### config.mk
export PLATFORM = ihp-sg13g2
export DESIGN_NAME = uart_tx_queue
export DESIGN_NICKNAME = d
export VERILOG_FILES = /design/src/rtl/uart_pkg.sv /design/src/rtl/sync_fifo_8.sv /design/src/rtl/uart_tx_queue.sv
export SDC_FILE = /design/constraint.sdc
export NUM_CORES = 1
export LEC_CHECK = 0
export BUFFER_PORTS_ARGS = -buffer_cell sg13g2_buf_2
export CAP_MARGIN = 40
export CORE_ASPECT_RATIO = 0.6
export CORE_UTILIZATION = 60
export CTS_CLUSTER_SIZE = 5
export DETAILED_ROUTE_END_ITERATION = 10
export GPL_TIMING_DRIVEN = 0
export PLACE_DENSITY = 0.81
export SLEW_MARGIN = 20
export SYNTH_ARGS = -nofsm -noshare
export SYNTH_HDL_FRONTEND = slang
export SYNTH_HIERARCHICAL = 1
export SYNTH_SLANG_ARGS = --single-unit
export TNS_END_PERCENT = 5
### constraint.sdc
create_clock -name clk -period 1.93 [get_ports clk]
set_clock_uncertainty 0.15 [all_clocks]
set_input_delay 0.193 -clock clk [delete_from_list [all_inputs] [get_ports clk]]
set_output_delay 0.193 -clock clk [all_outputs]
set_load 0.02 [all_outputs]
### src/rtl/uart_pkg.sv
// rtl/uart_pkg.sv - shared UART constants and tx-queue dispatch state encoding
// Contents:
//   DefaultDepthLog2    default queue depth exponent (16 entries)
//   FMAX_MHz, BaudRate  UART clock/baud defaults shared with the rx/tx stages
//   txState_t           dispatch FSM states S_IDLE / S_WAIT_BUSY / S_WAIT_DONE
package uart_pkg;

  localparam int DefaultDepthLog2 = 4;
  localparam int FMAX_MHz         = 50;
  localparam int BaudRate         = 115200;

  typedef enum logic [1:0] {
    S_IDLE      = 2'd0,
    S_WAIT_BUSY = 2'd1,
    S_WAIT_DONE = 2'd2
  } txState_t;

endpackage

### src/rtl/sync_fifo_8.sv
// rtl/sync_fifo_8.sv - byte FIFO with occupancy, full/empty flags and sticky overflow
// Ports:
//   clk, reset          system clock, synchronous active-high reset
//   wrEn, wrData        push request and byte (dropped while full)
//   rdEn                pop request (caller guarantees !empty)
//   rdData              byte at the read pointer (asynchronous read)
//   full, empty, level  registered occupancy state
//   overflow            sticky push-while-full flag
//   clrOverflow         clears overflow; a same-cycle overflow event wins
module sync_fifo_8
  import uart_pkg::*;
#(
  parameter int DEPTH_LOG2 = DefaultDepthLog2
) (
  input  logic                  clk,
  input  logic                  reset,
  input  logic                  wrEn,
  input  logic [7:0]            wrData,
  input  logic                  rdEn,
  output logic [7:0]            rdData,
  output logic                  full,
  output logic                  empty,
  output logic [DEPTH_LOG2:0]   level,
  output logic                  overflow,
  input  logic                  clrOverflow
);

  localparam int Depth = 1 << DEPTH_LOG2;
  localparam logic [DEPTH_LOG2:0] DepthLevel = (DEPTH_LOG2 + 1)'(Depth);

  logic [7:0]            mem [Depth];
  logic [DEPTH_LOG2-1:0] wrPtr;
  logic [DEPTH_LOG2-1:0] rdPtr;
  logic                  doPush;
  logic [DEPTH_LOG2:0]   levelNext;

  // Registered full gates the push, so a pop in the same cycle never makes room.
  assign doPush = wrEn && !full;
  assign rdData = mem[rdPtr];

  always_comb begin
    levelNext = level;
    if (doPush && !rdEn) begin
      levelNext = level + 1'b1;
    end else if (!doPush && rdEn) begin
      levelNext = level - 1'b1;
    end
  end

  // Storage is deliberately not reset.
  always_ff @(posedge clk) begin
    if (doPush) begin
      mem[wrPtr] <= wrData;
    end
  end

  always_ff @(posedge clk) begin
    if (reset) begin
      wrPtr    <= '0;
      rdPtr    <= '0;
      level    <= '0;
      full     <= 1'b0;
      empty    <= 1'b1;
      overflow <= 1'b0;
    end else begin
      if (doPush) begin
        wrPtr <= wrPtr + 1'b1;
      end
      if (rdEn) begin
        rdPtr <= rdPtr + 1'b1;
      end
      level <= levelNext;
      full  <= (levelNext == DepthLevel);
      empty <= (levelNext == '0);
      if (wrEn && full) begin
        overflow <= 1'b1;
      end else if (clrOverflow) begin
        overflow <= 1'b0;
      end
    end
  end

endmodule

### src/rtl/uart_tx_queue.sv
// rtl/uart_tx_queue.sv - byte queue plus dispatch FSM feeding the UART transmitter
// Ports:
//   clk, reset                 system clock, synchronous active-high reset
//   wr_en, wr_data             CPU-side push (ignored while full)
//   full, empty, level         queue occupancy
//   overflow, clr_overflow     sticky push-while-full flag and its clear
//   idle                       queue empty and no byte outstanding at the transmitter
//   tx_start, tx_data          one-cycle start pulse and byte to the transmitter
//   tx_ready                   transmitter ready (registered; lags start by one cycle)
module uart_tx_queue
  import uart_pkg::*;
#(
  parameter int DEPTH_LOG2 = DefaultDepthLog2
) (
  input  logic                  clk,
  input  logic                  reset,
  input  logic                  wr_en,
  input  logic [7:0]            wr_data,
  output logic                  full,
  output logic                  empty,
  output logic [DEPTH_LOG2:0]   level,
  output logic                  overflow,
  input  logic                  clr_overflow,
  output logic                  idle,
  output logic                  tx_start,
  output logic [7:0]            tx_data,
  input  logic                  tx_ready
);

  txState_t   state;
  txState_t   stateNext;
  logic [7:0] headByte;
  logic       issue;

  sync_fifo_8 #(
    .DEPTH_LOG2(DEPTH_LOG2)
  ) uFifo (
    .clk         (clk),
    .reset       (reset),
    .wrEn        (wr_en),
    .wrData      (wr_data),
    .rdEn        (issue),
    .rdData      (headByte),
    .full        (full),
    .empty       (empty),
    .level       (level),
    .overflow    (overflow),
    .clrOverflow (clr_overflow)
  );

  always_ff @(posedge clk) begin
    if (reset) begin
      state <= S_IDLE;
    end else begin
      state <= stateNext;
    end
  end

  // WAIT_BUSY waits for ready to fall before WAIT_DONE waits for it to rise,
  // because the transmitter's ready is still high in the cycle after start.
  always_comb begin
    stateNext = state;
    case (state)
      S_IDLE:      if (issue)     stateNext = S_WAIT_BUSY;
      S_WAIT_BUSY: if (!tx_ready) stateNext = S_WAIT_DONE;
      S_WAIT_DONE: if (tx_ready)  stateNext = S_IDLE;
      default:                    stateNext = S_IDLE;
    endcase
  end

  always_comb begin
    issue = (state == S_IDLE) && !empty && tx_ready;
  end

  always_ff @(posedge clk) begin
    if (reset) begin
      tx_start <= 1'b0;
      tx_data  <= 8'h00;
    end else begin
      tx_start <= issue;
      if (issue) begin
        tx_data <= headByte;
      end
    end
  end

  assign idle = empty && (state == S_IDLE);

endmodule
### ihp-sg13g2_excerpts/config.mk
# Excerpt of ihp-sg13g2/config.mk
# The design's config.mk overrides what is set with ?=.
export DONT_USE_CELLS += \
sg13g2_lgcp_1 \
sg13g2_sighold \
sg13g2_slgcp_1 \
sg13g2_dfrbp_2
export MIN_ROUTING_LAYER    ?= Metal2
export MAX_ROUTING_LAYER    ?= Metal5
### ihp-sg13g2_excerpts/tech.lef
# Excerpt of ihp-sg13g2/lef/sg13g2_tech.lef
LAYER Metal2
  TYPE ROUTING ;
  DIRECTION VERTICAL ;
  PITCH 0.48 ;
  WIDTH 0.20 ;
END Metal2
LAYER Metal3
  TYPE ROUTING ;
  DIRECTION HORIZONTAL ;
  PITCH 0.42 ;
  WIDTH 0.20 ;
END Metal3
LAYER Metal4
  TYPE ROUTING ;
  DIRECTION VERTICAL ;
  PITCH 0.48 ;
  WIDTH 0.20 ;
END Metal4
LAYER Metal5
  TYPE ROUTING ;
  DIRECTION HORIZONTAL ;
  PITCH 0.42 ;
  WIDTH 0.20 ;
END Metal5
# Excerpt of ihp-sg13g2/lef/sg13g2_stdcell.lef
SITE CoreSite
  CLASS CORE ;
  SIZE 0.48 BY 3.78 ;
END CoreSite
### ihp-sg13g2_excerpts/setRC.tcl
# Excerpt of ihp-sg13g2/setRC.tcl
# kohm/um and pF/um, for estimates until the routed wires are extracted.
set_layer_rc -layer Metal2 -resistance 2.53519E-03 -capacitance 1.69121E-04
set_layer_rc -layer Metal3 -resistance 1.54329E-03 -capacitance 1.82832E-04
set_layer_rc -layer Metal4 -resistance 6.31424E-04 -capacitance 1.66454E-04
set_layer_rc -layer Metal5 -resistance 6.84051E-04 -capacitance 8.57431E-05
set_wire_rc -signal -resistance 2.07259E-03 -capacitance 1.73072E-04
set_wire_rc -clock -resistance 2.48603E-03 -capacitance 1.44812E-04
### ihp-sg13g2_excerpts/cells.lib
/* Parts of the Liberty data used for synthesis and timing (excerpt, values as in the source). It
   holds, for a selection of cell families, the type with the most instances after synthesis (run
   1). It also covers part of the worst setup path after synthesis (run 1). Some of that path's arcs
   have their delay table, in full. Everything else is left out. */
/* ihp-sg13g2/lib/sg13g2_stdcell_typ_1p20V_25C.lib */
library (sg13g2_stdcell_typ_1p20V_25C) {
  delay_model : table_lookup;
  capacitive_load_unit (1,pf);
  leakage_power_unit : "1pW";
  time_unit : "1ns";
  voltage_unit : "1V";
  nom_temperature : 25;
  nom_voltage : 1.2;
  operating_conditions (sg13g2_stdcell_typ_1p20V_25C) {
    process : 1;
    temperature : 25;
    voltage : 1.2;
  }
  lu_table_template (TIMING_DELAY_7x7ds1) {
    variable_1 : input_net_transition;
    variable_2 : total_output_net_capacitance;
  }
  cell (sg13g2_buf_1) {
    area : 7.2576;
    cell_leakage_power : 110.317;
    pin (X) {
      direction : "output";
      function : "A";
      max_capacitance : 0.3;
    }
    pin (A) {
      direction : "input";
      capacitance : 0.00226339;
    }
  }
  cell (sg13g2_dfrbpq_1) {
    area : 48.9888;
    cell_leakage_power : 510.516;
    pin (Q) {
      direction : "output";
      function : "IQ";
      max_capacitance : 0.3;
    }
    pin (CLK) {
      direction : "input";
      capacitance : 0.00276968;
    }
    pin (D) {
      direction : "input";
      capacitance : 0.00141962;
    }
    pin (RESET_B) {
      direction : "input";
      capacitance : 0.00508666;
    }
    ff (IQ,IQN) {
      clear : "RESET_B'";
      clocked_on : "CLK";
      next_state : "D";
    }
  }
  cell (sg13g2_mux2_1) {
    area : 18.144;
    cell_leakage_power : 246.339;
    pin (X) {
      direction : "output";
      function : "(!S*A0)+(S*A1)";
      max_capacitance : 0.3;
    }
    pin (A0) {
      direction : "input";
      capacitance : 0.00278055;
    }
    pin (A1) {
      direction : "input";
      capacitance : 0.00288461;
    }
    pin (S) {
      direction : "input";
      capacitance : 0.00505031;
    }
  }
  cell (sg13g2_nor2_1) {
    area : 7.2576;
    cell_leakage_power : 82.9235;
    pin (Y) {
      direction : "output";
      function : "!(A+B)";
      max_capacitance : 0.3;
    }
    pin (A) {
      direction : "input";
      capacitance : 0.00304068;
    }
    pin (B) {
      direction : "input";
      capacitance : 0.00291906;
    }
  }
  cell (sg13g2_nor2b_2) {
    area : 12.7008;
    pin (Y) {
      direction : "output";
      function : "!(A+!B_N)";
      max_capacitance : 0.6;
      timing () {
        related_pin : "B_N";
        timing_sense : positive_unate;
        timing_type : combinational;
        cell_fall (TIMING_DELAY_7x7ds1) {
          index_1 ("0.0186, 0.0966, 0.174, 0.3294, 0.6408, 1.263, 2.5074");
          index_2 ("0.001, 0.0468, 0.078, 0.1296, 0.216, 0.36, 0.6");
          values ( \
            "0.0700496, 0.129777, 0.165906, 0.225027, 0.323606, 0.48757, 0.760409", \
            "0.10684, 0.167617, 0.203814, 0.262942, 0.361491, 0.525297, 0.798196", \
            "0.131482, 0.193655, 0.229943, 0.288948, 0.387458, 0.551188, 0.823979", \
            "0.167015, 0.232196, 0.268586, 0.327501, 0.425947, 0.58955, 0.86224", \
            "0.215332, 0.287361, 0.323522, 0.382323, 0.480558, 0.643812, 0.916196", \
            "0.274089, 0.357559, 0.395418, 0.454866, 0.552959, 0.715062, 0.986886", \
            "0.34411, 0.448151, 0.490401, 0.55192, 0.649445, 0.813403, 1.08365" \
          );
        }
      }
    }
    pin (A) {
      direction : "input";
      capacitance : 0.00567165;
    }
    pin (B_N) {
      direction : "input";
      capacitance : 0.00268047;
    }
  }
  cell (sg13g2_or4_2) {
    area : 16.3296;
    pin (X) {
      direction : "output";
      function : "(A+B+C+D)";
      max_capacitance : 0.6;
      timing () {
        related_pin : "D";
        timing_sense : positive_unate;
        timing_type : combinational;
        cell_fall (TIMING_DELAY_7x7ds1) {
          index_1 ("0.0186, 0.0966, 0.174, 0.3294, 0.6408, 1.263, 2.5074");
          index_2 ("0.001, 0.0468, 0.078, 0.1296, 0.216, 0.36, 0.6");
          values ( \
            "0.18682, 0.292203, 0.337581, 0.403585, 0.504374, 0.666401, 0.933518", \
            "0.212708, 0.317836, 0.363231, 0.429702, 0.530555, 0.692662, 0.959767", \
            "0.239482, 0.344936, 0.39013, 0.456161, 0.557898, 0.719866, 0.986851", \
            "0.286299, 0.392996, 0.438613, 0.505019, 0.606918, 0.769431, 1.03655", \
            "0.357067, 0.467997, 0.514199, 0.58011, 0.682925, 0.846022, 1.11365", \
            "0.453487, 0.575072, 0.622548, 0.689729, 0.7914, 0.954938, 1.22299", \
            "0.581852, 0.722077, 0.773597, 0.844834, 0.947531, 1.11009, 1.37731" \
          );
        }
      }
    }
    pin (A) {
      direction : "input";
      capacitance : 0.00256792;
    }
    pin (B) {
      direction : "input";
      capacitance : 0.00249513;
    }
    pin (C) {
      direction : "input";
      capacitance : 0.0024635;
    }
    pin (D) {
      direction : "input";
      capacitance : 0.00237806;
    }
  }
}
=== Cells and area after synthesis (run 1), for the excerpt's cell types ===
{| class="wikitable"
|+ Instances and area
! cell !! number !! total area (sq um)
|-
| dfrbpq_1 || 159 || 7,789.2
|-
| mux2_1 || 136 || 2,467.6
|-
| nor2_1 || 26 || 188.7
|-
| buf_1 || 22 || 159.7
|-
| nor2b_2 || 2 || 25.4
|-
| or4_2 || 1 || 16.3
|-
| types not in the excerpt (26) || 158 || 2,786.8
|-
| total || 504 || 13,433.7
|}

=== Slew, load and delay along the worst setup path after synthesis (run 1) ===
Ideal clock, no wire load.

* Kind: register -> register
* Launch clock arrival: 0.0000 ns

{| class="wikitable"
|+ Arcs
! cell !! pins !! edges !! input slew (ns) !! fanout !! output load (pF) !! arc delay (ns) !! output arrival (ns)
|-
| dfrbpq_1 || CLK->Q || rise->fall || 0.0000 || 3 || 0.0106 || 0.1688 || 0.1688
|-
| nand2b_2 || A_N->Y || fall->fall || 0.0420 || 2 || 0.0084 || 0.1126 || 0.2814
|-
| nor3_2 || C->Y || fall->rise || 0.0413 || 1 || 0.0087 || 0.0882 || 0.3696
|-
| buf_8 || A->X || rise->rise || 0.0966 || 14 || 0.0568 || 0.1159 || 0.4855
|-
| nand2b_1 || B->Y || rise->fall || 0.0443 || 2 || 0.0051 || 0.0636 || 0.5491
|-
| or4_2 || D->X || fall->fall || 0.0466 || 3 || 0.0087 || 0.2137 || 0.7628
|-
| a22oi_1 || A2->Y || fall->rise || 0.0616 || 1 || 0.0051 || 0.1022 || 0.8650
|-
| mux2_2 || S->X || rise->fall || 0.0852 || 3 || 0.0069 || 0.1985 || 1.0636
|-
| nor2b_2 || B_N->Y || fall->fall || 0.0426 || 1 || 0.0014 || 0.0820 || 1.1455
|}

* Arrival time: 1.1455 ns
* Required time: 1.6602 ns
* Slack: 0.5147 ns

==> results of run 1 <==
## cells by family after synthesis
| group | share of synthesized area, % |
|---|---|
| DFF | 58.0 |
| and+or+nand+nor | 5.75 |
| other | 0.108 |
| xor gates and xnor gates | 1.40 |
| AOI/OAI and AO/OA | 0.729 |
| buffers and inverters | 4.16 |
| muxes | 29.9 |
## worst paths after layout
kind,from,cells past startpoint,endpoint
hold reg to reg,uFifo/overflow$_SDFFE_PP0P_,2,uFifo/overflow$_SDFFE_PP0P_
setup / recovery,tx_ready,11,uFifo/full$_SDFF_PP0_
setup reg to reg,state[1]$_SDFFE_PP0P_,9,uFifo/full$_SDFF_PP0_
hold / removal,uFifo/overflow$_SDFFE_PP0P_,2,uFifo/overflow$_SDFFE_PP0P_
## cells in the mapped netlist (all sizes together)
cell type / instances / area [sq um]
dfrbpq: 159 / 7790
mux2: 137 / 2490
buf: 53 / 532
mux4: 40 / 1520
nor2: 26 / 189
nor2b: 25 / 234
nor3: 11 / 114
xnor2: 7 / 102
a21oi: 6 / 54.4
nand2b: 6 / 59.9
xor2: 6 / 87.1
inv: 5 / 27.2
nand2: 5 / 39.9
nand3: 3 / 27.2
nand3b: 3 / 38.1
a22oi: 2 / 21.7
and2: 2 / 18.1
tiehi: 2 / 14.5
a21o: 1 / 12.7
nand4: 1 / 10.9
nor4: 1 / 10.9
o21ai: 1 / 9.07
or3: 1 / 14.5
or4: 1 / 16.3
## what timing repair did
action                                  CTS  global route
hold endpoints to repair                 60             0
resized for setup                         2             1
endpoints found under the setup margin    3             2
gates cloned                              0             0
hold buffers                             12             0
## cell type report
cell class,count,area [sq um]
fill,804,5190
sequential,159,7790
clock inverter,1,5.44
timing repair buffer,55,552
tie,159,1150
inverter,5,27.2
clock buffer,49,1500
buffer,53,532
multi-input combinational,285,5070
## worst max-delay path, stage by stage
cell           delay (ns)
dlygate4sd3_1        0.36
buf_2                0.09
nand2b_2             0.06
nor3_2               0.10
buf_8                0.10
buf_1                0.22
nand2b_1             0.12
or4_2                0.24
a22oi_1              0.13
mux2_2               0.22
nor2b_2              0.09
## layer usage
| metal | up-vias | part of all wire, % | global-route usage, % |
|---|---|---|---|
| Metal1 | 2333 | - | - |
| Metal2 | 2065 | 55 | 24.4 |
| Metal3 | 53 | 44 | 15.6 |
| Metal4 | 0 | 1.1 | 0.0528 |
| Metal5 | - | 0 | 0 |
## flip-flops by register name, indices dropped and copies added (netlist names), named ones only
register and cells:
uFifo/empty 1, state 2, uFifo/mem 128, uFifo/full 1
tx_data 8, uFifo/wrPtr 4, tx_start 1, uFifo/rdPtr 4
uFifo/overflow 1, uFifo/level 5
## metrics by stage
step	setup WS, ns	power [mW]	cells	hold WS (ns)
3_3_place_gp	0.295	6.01	682	0.145
5_1_grt	0.0317	9.90	766	0.173
6_report	0.119	9.62	766	0.164
2_1_floorplan	0.515	5.81	661	0.102
4_1_cts	0.0439	9.63	766	0.160
3_5_place_dp	-0.0194	6.08	704	0.152
## power by group
part | internal (mW) | switching (mW) | total, mW
combinational | 0.560 | 0.410 | 0.970
clock | 2.46 | 1.09 | 3.55
sequential | 4.96 | 0.139 | 5.10
==> results.yml, run 1 <==
cts:
  path_clk_slew_ns: 0.03
  cts_made_buffers: 49
  cts_setup_buffers: 0
  clock_path_buffers: 3
  cts_sinks: 159
  h-tree-depth: 5
  clock-root-buffer: "buf_8"
  cts_tree: "built"
  clock_latency_ns: 0.37
setup_path:
  cp-start-kind: "input pin"
  worstPathMaxFanout: 8
  cp-end-kind: "flop"
  worstPathArrival_ns: 1.91
  rrSetupSlack_ns: 0.12
  cp.required_ns: 2.03
  crit_type: "in2reg"
sta:
  drv_fanout: 1
  rsz0062_at_grt: "false"
  tightest_slew_ns: 0.441
  min_period_ns: 1.81
  tns_ns: 0
  max_slew_margin_pct: 82.4
  final_hold_viol_count: 0
  maxSlewViolCount: 0
  max_freq_ghz: 0.552
  finalCritPeriodShare_pct: 93.8
  setup_viol: 0
detailed_routing:
  post_drt_wl_per_cell_microns: 31.5
  wl_microns: 24200
  num_vias: 4451
  drt-initial-drc-count: 180
  metal2_length_microns: 13200
  antenna_left: 0
  metal3_length_microns: 10700
  drcViolationCount: 0
  firstDrtPassIters: 4
  via_per_inst: 5.81
  wl_metal4_microns: 272
floorplan:
  dieArea_sq_mm: 0.0344
  start_util_pct: 61.5
  std_cell_rows: 30
  fp.dieH_microns: 151
  core-area_sq_mm: 0.0218
  die_x_microns: 228
  tap_cells: 0
  num_io_pins: 31
power:
  irDropWorstVdd_uv: 8610
  p_leak_nw: 455
  power.density_mw_per_mm2: 578
run:
  maxCapViolations: 0
global_routing:
  grt_pass1_vias: 4981
  antenna_found_initial: 0
  grt-ovfl-total: 0
  grt_max_degree: 17
  grt_usage_pct: 9.76
  grt_pass1_wl_microns: 37200
cells_and_area:
  drive_gt1_share_pct: 14.8
  nets: 780
  final_cell_mix: "dfrbpq_1, tiehi, mux2_1, buf_2, buf_1"
  final_cell_area_sq_mm: 0.0166
  antennaDiodeCount: 0
  post-route-util_pct: 76.2
  area_delta_synth_final_pct: 23.8
status:
  violations: "fanout limit"
  status: "finished, violations left"
synth:
  synth-seq-cells: 159
  yosysWarnings: 4
  seq_area_frac_synth_pct: 58.0
  syn-cell-area_sq_mm: 0.0134
  synth_area_per_cell_sq_um: 26.7
  synth_cell_type_count: 32
  syn_inst: 504
placement:
  io_buffers: 21
  place_congestion: 0.440
  placed_area_sq_mm: 0.0149
  dp_hpwl_microns: 17500
worst_hold_path:
  holdCritPathClass: "reg2reg"
Note: power is estimated with default switching activity, not from simulation.
==> run 2, diff against run 1 <==
--- a/config.mk
+++ b/config.mk
@@ -5,14 +5,15 @@
 export SDC_FILE = /design/constraint.sdc
 export NUM_CORES = 1
 export LEC_CHECK = 0
+export ABC_AREA = 1
 export BUFFER_PORTS_ARGS = -buffer_cell sg13g2_buf_2
 export CAP_MARGIN = 40
 export CORE_ASPECT_RATIO = 0.6
-export CORE_UTILIZATION = 60
+export CORE_UTILIZATION = 61
 export CTS_CLUSTER_SIZE = 5
 export DETAILED_ROUTE_END_ITERATION = 10
 export GPL_TIMING_DRIVEN = 0
-export PLACE_DENSITY = 0.81
+export PLACE_DENSITY = 0.82
 export SLEW_MARGIN = 20
 export SYNTH_ARGS = -nofsm -noshare
 export SYNTH_HDL_FRONTEND = slang
==> run 2 against run 1 <==
Compared with the run above: the run still ends with fanout limit unresolved; global-route usage grew 3.0 points; clock-buffer cell count is the same; clock power barely moved; combinational power shrank 13%; total power shrank 2.8%; register-to-register slack got worse by 0.06 ns.
==> results.yml, run 2 <==
status:
  status: "finished, violations left"
  violations: "fanout limit"
sta:
  drv_fanout: 1
  final_hold_viol_count: 0
  worst_slack_ns: 0.0575
  max_slew_margin_pct: 82.5
  min_period_ns: 1.87
  setup_viol: 0
  finalCritPeriodShare_pct: 97.0
  tightest_slew_ns: 0.440
  maxSlewViolCount: 0
  tns_ns: 0
  max_freq_ghz: 0.534
global_routing:
  grt_max_degree: 17
  grt_usage_pct: 12.8
  grt-ovfl-total: 0
  grt_pass1_wl_microns: 50900
  antenna_found_initial: 0
  grt_pass1_vias: 7109
setup_path:
  rrSetupSlack_ns: 0.06
  worstPathMaxFanout: 8
  cp-end-kind: "flop"
  cp-start-kind: "flop"
  worstPathArrival_ns: 1.98
  cp.required_ns: 2.03
  crit_type: "reg2reg"
placement:
  place_ws_ns: -0.0659
  place_congestion: 0.532
  dp_hpwl_microns: 25300
  placed_area_sq_mm: 0.0158
  io_buffers: 30
synth:
  synth_area_per_cell_sq_um: 15.7
  yosys.area.top_type: "dfrbpq_1"
  synth_top_area_share_pct: 55.6
  synth_cell_type_count: 27
  syn-cell-area_sq_mm: 0.0140
  synth_comb_area_leader: "simple AND/OR/NAND/NOR gates"
  synth.area.mux_share_pct: 0
  yosys.area_share.simple_pct: 21.3
  synth_area_leaders: "dfrbpq_1, o21ai_1, nand2_1"
  syn_inst: 892
  ys.flop_type: "dfrbpq_1"
  synth_xor_area_share_pct: 0.415
  synth_commonest_cells: "o21ai_1, nand2_1, dfrbpq_1"
  seq_area_frac_synth_pct: 55.6
  synth-seq-cells: 159
  synth_compound_area_share_pct: 15.1
  yosys.cell_count.top_type: "o21ai_1"
  yosysWarnings: 4
cells_and_area:
  register_area_sq_mm: 0.00779
  fillers: 909
  nets: 1204
  final_cell_area_sq_mm: 0.0175
  largestRegisters: "uFifo/mem (128), tx_data (8), uFifo/level (5)"
  post-route-util_pct: 79.1
  multi_input_area_sq_mm: 0.00517
  largest_register: "uFifo/mem"
  largest_reg_flops: 128
  final_cell_mix: "o21ai_1, nand2_1, dfrbpq_1, tiehi, inv_1"
  final_common_cell: "o21ai_1"
  drive_gt1_share_pct: 13.3
  area_delta_synth_final_pct: 24.8
  antennaDiodeCount: 0
cts:
  h-tree-depth: 5
  path_clk_slew_ns: 0.03
  cts_tree: "built"
  cts_made_buffers: 49
  clock_latency_ns: 0.37
  clock-root-buffer: "buf_8"
  cts_sinks: 159
  clock_path_buffers: 3
detailed_routing:
  wl_microns: 33700
  drt-initial-drc-count: 484
  wl_metal4_microns: 1920
  via_per_inst: 5.94
  metal3_length_microns: 16700
  metal2_length_microns: 14100
  antenna_left: 0
  post_drt_wl_per_cell_microns: 28.3
  firstDrtPassIters: 5
  num_vias: 7068
  drcViolationCount: 0
power:
  irDropWorstVdd_uv: 23800
  power.density_mw_per_mm2: 535
  p_leak_nw: 406
worst_hold_path:
  holdCritPathClass: "in2reg"
floorplan:
  fp.dieH_microns: 152
  tap_cells: 0
  core-area_sq_mm: 0.0221
  start_util_pct: 63.4
  die_x_microns: 231
  std_cell_rows: 30
  num_io_pins: 31
  dieArea_sq_mm: 0.0351
run:
  maxCapViolations: 0
-- run 2: changes by cell type after synthesis, moves of 11 or more --
cell,previous run,this run
o21ai_1,1,178
nand2_1,4,175
mux2_1,136,0
inv_1,5,82
nand3_1,3,77
a21oi_1,6,54
mux4_1,40,0
nand2b_1,5,35
nor2b_1,23,2
nand2_2,1,19
buf_2,21,10
-- run 2: path summary, 6_finish.rpt --
kind / start / end / cells past startpoint
max: flop / tx_data[6]$_SDFFE_PP0P_ / 14
max reg2reg: flop / tx_data[6]$_SDFFE_PP0P_ / 14
min: wr_data[4] / uFifo/mem[4][4]$_DFFE_PP_ / 3
min reg2reg: uFifo/mem[13][6]$_DFFE_PP_ / uFifo/mem[13][6]$_DFFE_PP_ / 2
-- run 2: through the flow --
step / total power [mW] / hold WS, ns / instances
floorplan: 5.45 / 0.0989 / 1049
global placement: 5.70 / 0.124 / 1079
detailed placement: 5.76 / 0.128 / 1131
CTS: 9.31 / 0.00400 / 1188
global route: 9.60 / 0.0192 / 1190
finish: 9.35 / 0.0163 / 1190
-- run 2: cells by family (layout without fill, tap and decap cells) --
family | count (synthesis) | after routing
DFF | 159 | 159
AOI/OAI and AO/OA | 233 | 233
buffers and inverters | 138 | 279
xor gates and xnor gates | 4 | 4
other | 2 | 159
and+or+nand+nor | 356 | 356
-- run 2: report_power, final --
group / internal [mW] / total [mW] / switching (mW)
Combinational: 0.296 / 0.848 / 0.553
Sequential: 4.83 / 4.94 / 0.106
Clock: 2.46 / 3.57 / 1.11
-- run 2: layout make-up --
class	instances	share of cell area [%]
sequential	159	44.6
multi-input combinational	593	29.6
clock buffer	49	8.61
tie	159	6.60
timing repair buffer	91	4.60
buffer	52	3.21
inverter	86	2.76
clock inverter	1	0.0312
-- run 2: critical path: stages (launching register included) --
cell and delay, ns:
dfrbpq_1 0.18, buf_4 0.12, inv_2 0.06, buf_2 0.12, buf_1 0.16, buf_2 0.13, buf_2 0.13, o21ai_1 0.17
nand3_1 0.10, nand3_1 0.08, nand2_1 0.12, inv_1 0.06, nand3_1 0.08, nand2_1 0.05, nor2b_2 0.03
-- run 2: layer usage --
layer / global-route usage [%] / vias to the layer above / part of all wire, %
Metal2: 26.6 / 3131 / 42
Metal1: - / 3492 / -
Metal4: 0.574 / 61 / 5.7
Metal3: 23.0 / 384 / 50
Metal5: 1.00 / - / 2.9
-- run 2: what timing repair did --
item | CTS | global route
setup buffers | 0 | 2
setup endpoints to repair | 7 | 8
hold buffers | 7 | 0
pin swaps | 0 | 3
resized for setup | 4 | 9
endpoints found under the hold margin | 17 | 0
==> run 3, diff against run 2 <==
--- a/config.mk
+++ b/config.mk
@@ -9,11 +9,11 @@
 export BUFFER_PORTS_ARGS = -buffer_cell sg13g2_buf_2
 export CAP_MARGIN = 40
 export CORE_ASPECT_RATIO = 0.6
-export CORE_UTILIZATION = 61
+export CORE_UTILIZATION = 55
 export CTS_CLUSTER_SIZE = 5
 export DETAILED_ROUTE_END_ITERATION = 10
 export GPL_TIMING_DRIVEN = 0
-export PLACE_DENSITY = 0.82
+export PLACE_DENSITY = 0.78
 export SLEW_MARGIN = 20
 export SYNTH_ARGS = -nofsm -noshare
 export SYNTH_HDL_FRONTEND = slang
==> constraint.sdc (replaced) <==
create_clock -name clk -period 1.6 [get_ports clk]
set_clock_uncertainty 0.15 [all_clocks]
set_input_delay 0.16 -clock clk [delete_from_list [all_inputs] [get_ports clk]]
set_output_delay 0.16 -clock clk [all_outputs]
set_load 0.02 [all_outputs]
==> run 3 against run 2 <==
Compared with the run above: the flow still finishes with violations (fanout limit); worst hold slack gained 0.056 ns; sequential power increased by 20%; critical path depth shrank 2; critical path type unchanged.
==> results.yml, run 3 (same netlist as run 2, synthesis figures left out) <==
sta:
  tightest_slew_ns: 0.341
  min_period_ns: 1.60
  finalCritPeriodShare_pct: 99.9
  max_freq_ghz: 0.626
  drv_fanout: 1
  setup_viol: 0
  final_hold_viol_count: 0
  maxSlewViolCount: 0
  rsz0062_at_grt: "true"
  max_slew_margin_pct: 86.4
detailed_routing:
  num_vias: 7312
  wl_microns: 34600
  drt-initial-drc-count: 586
  firstDrtPassIters: 5
  drcViolationCount: 0
  via_per_inst: 5.97
  antenna_left: 0
  post_drt_wl_per_cell_microns: 28.3
setup_path:
  crit_cells: 12
  cp-end-kind: "flop"
  crit_chain: "buf_8, buf_2, buf_4, nand2b_1, nand3_1, nand3_1, nand3_1, nand2_1, inv_1, nand3_1, nand2_1, nor2b_2"
  cp_slowest_cell: "dfrbpq_2"
  worstPathMaxFanout: 8
  cp_slowest_stage_delay_ns: 0.20
  cp.required_ns: 1.70
  crit_buf_inv: 4
  cpMostUsedCell: "nand3_1"
  crit_type: "reg2reg"
  reg2regPathDepth: 12
  worstPathArrival_ns: 1.70
  path_delay_family: "simple AND/OR/NAND/NOR gates"
  cp-start-kind: "flop"
floorplan:
  tap_cells: 0
  std_cell_rows: 32
  start_util_pct: 56.4
  die_x_microns: 241
  dieArea_sq_mm: 0.0382
  core-area_sq_mm: 0.0249
  num_io_pins: 31
  fp.dieH_microns: 159
cells_and_area:
  final_common_cell: "o21ai_1"
  antennaDiodeCount: 0
  fillers: 1065
  nets: 1238
  final_cell_mix: "o21ai_1, nand2_1, tiehi, dfrbpq_1, inv_1"
  largestRegisters: "uFifo/mem (128), tx_data (8), uFifo/level (5)"
  area_delta_synth_final_pct: 30.8
  drive_gt1_share_pct: 17.2
  largest_register: "uFifo/mem"
  largest_reg_flops: 128
  final_cell_area_sq_mm: 0.0183
  post-route-util_pct: 73.7
power:
  combPwrFrac_pct: 10.3
  power_frac_clock_pct: 37.8
  p_sw_mw: 2.19
  irDropWorstVdd_uv: 13400
  power.density_mw_per_mm2: 625
  p_leak_nw: 548
  swShare_pct: 19.1
  intPower_mw: 9.27
  power.share.sequential_pct: 51.9
placement:
  io_buffers: 30
  dp_hpwl_microns: 24700
  placed_area_sq_mm: 0.0158
  place_congestion: 0.488
cts:
  path_clk_slew_ns: 0.03
  cts_made_buffers: 49
  clock_latency_ns: 0.37
  cts_sinks: 159
  clock_path_buffers: 3
  cts_tree: "built"
  clock-root-buffer: "buf_8"
  h-tree-depth: 5
worst_hold_path:
  min_path_cells: 7
  holdCritPathClass: "in2reg"
global_routing:
  antenna_found_initial: 0
  grt_usage_pct: 11.8
  grt_pass1_wl_microns: 51200
  grt_max_degree: 17
  grt_pass1_vias: 7081
  grt-ovfl-total: 0
status:
  status: "finished, violations left"
  violations: "fanout limit"
run:
  maxCapViolations: 0
run 3: changes by cell type in the layout (fill, tap and decap cells not counted), sizes merged:
cell	previous run	this run
dlygate4sd3	7	16
buf	185	210
run 3: through the flow:
| stage | power [mW] | hold WS, ns | setup TNS, ns | worst slack [ns] | std cells |
|---|---|---|---|---|---|
| after CTS | 11.3 | 0.0657 | -0.0550 | -0.0350 | 1202 |
| after floorplan | 6.58 | 0.0659 | 0 | 0.176 | 1049 |
| after detailed placement | 6.94 | 0.131 | -8.17 | -0.317 | 1131 |
| after global placement | 6.87 | 0.125 | -0.0665 | -0.0557 | 1079 |
| final | 11.5 | 0.0726 | 0 | 0.00162 | 1224 |
| after global routing | 11.8 | 0.0739 | -0.329 | -0.0818 | 1224 |
run 3: layout make-up:
cell class	instances	area, sq um	area share, %
clock buffers	49	1500	8.21
multi-input cells	593	5190	28.3
repair buffers	126	1510	8.22
tie cells	159	1150	6.30
flip-flops and latches	159	7800	42.6
plain buffers	51	655	3.57
clock inverters	1	5.44	0.0297
inverters	86	504	2.75
run 3: worst paths after layout:
path	from	endpoint	slack [ns]
hold reg to reg	uFifo/mem[1][3]$_DFFE_PP_	uFifo/mem[1][3]$_DFFE_PP_	0.14
setup reg to reg	flop	tx_data[3]$_SDFFE_PP0P_	0.002
setup / recovery	flop	tx_data[3]$_SDFFE_PP0P_	0.002
hold / removal	tx_ready	tx_data[6]$_SDFFE_PP0P_	0.07
run 3: tightest hold or removal path: cells and delay by family:
kind / cells / cell delay (ns)
buffers and inverters: 3 / 0.19
AND/OR/NAND/NOR: 4 / 0.18
run 3: power by group through the flow:
stage                     Sequential, mW  Combinational [mW]  Clock [mW]
after detailed placement            5.98               0.956           0
final                               5.95                1.18        4.33
after CTS                           5.94                1.03        4.32
after floorplan                     5.98               0.599           0
after global routing                5.97                1.29        4.52
after global placement              5.97               0.897           0
run 3: timing repair:
action / 4_1_cts / 5_1_grt
gates cloned: 0 / 0
setup buffers: 5 / 23
resized for setup: 42 / 69
endpoints found under the setup margin: 89 / 101
endpoints found under the hold margin: 29 / 0
pin swaps: 11 / 25
hold buffers: 16 / 0
run 3: metal layers:
metal	routed length [microns]	vias to the layer above	GRT usage (%)
Metal2	14700	3353	25.1
Metal4	2130	35	0.216
Metal1	-	3561	-
Metal5	464	-	0.571
Metal3	17300	363	21.6
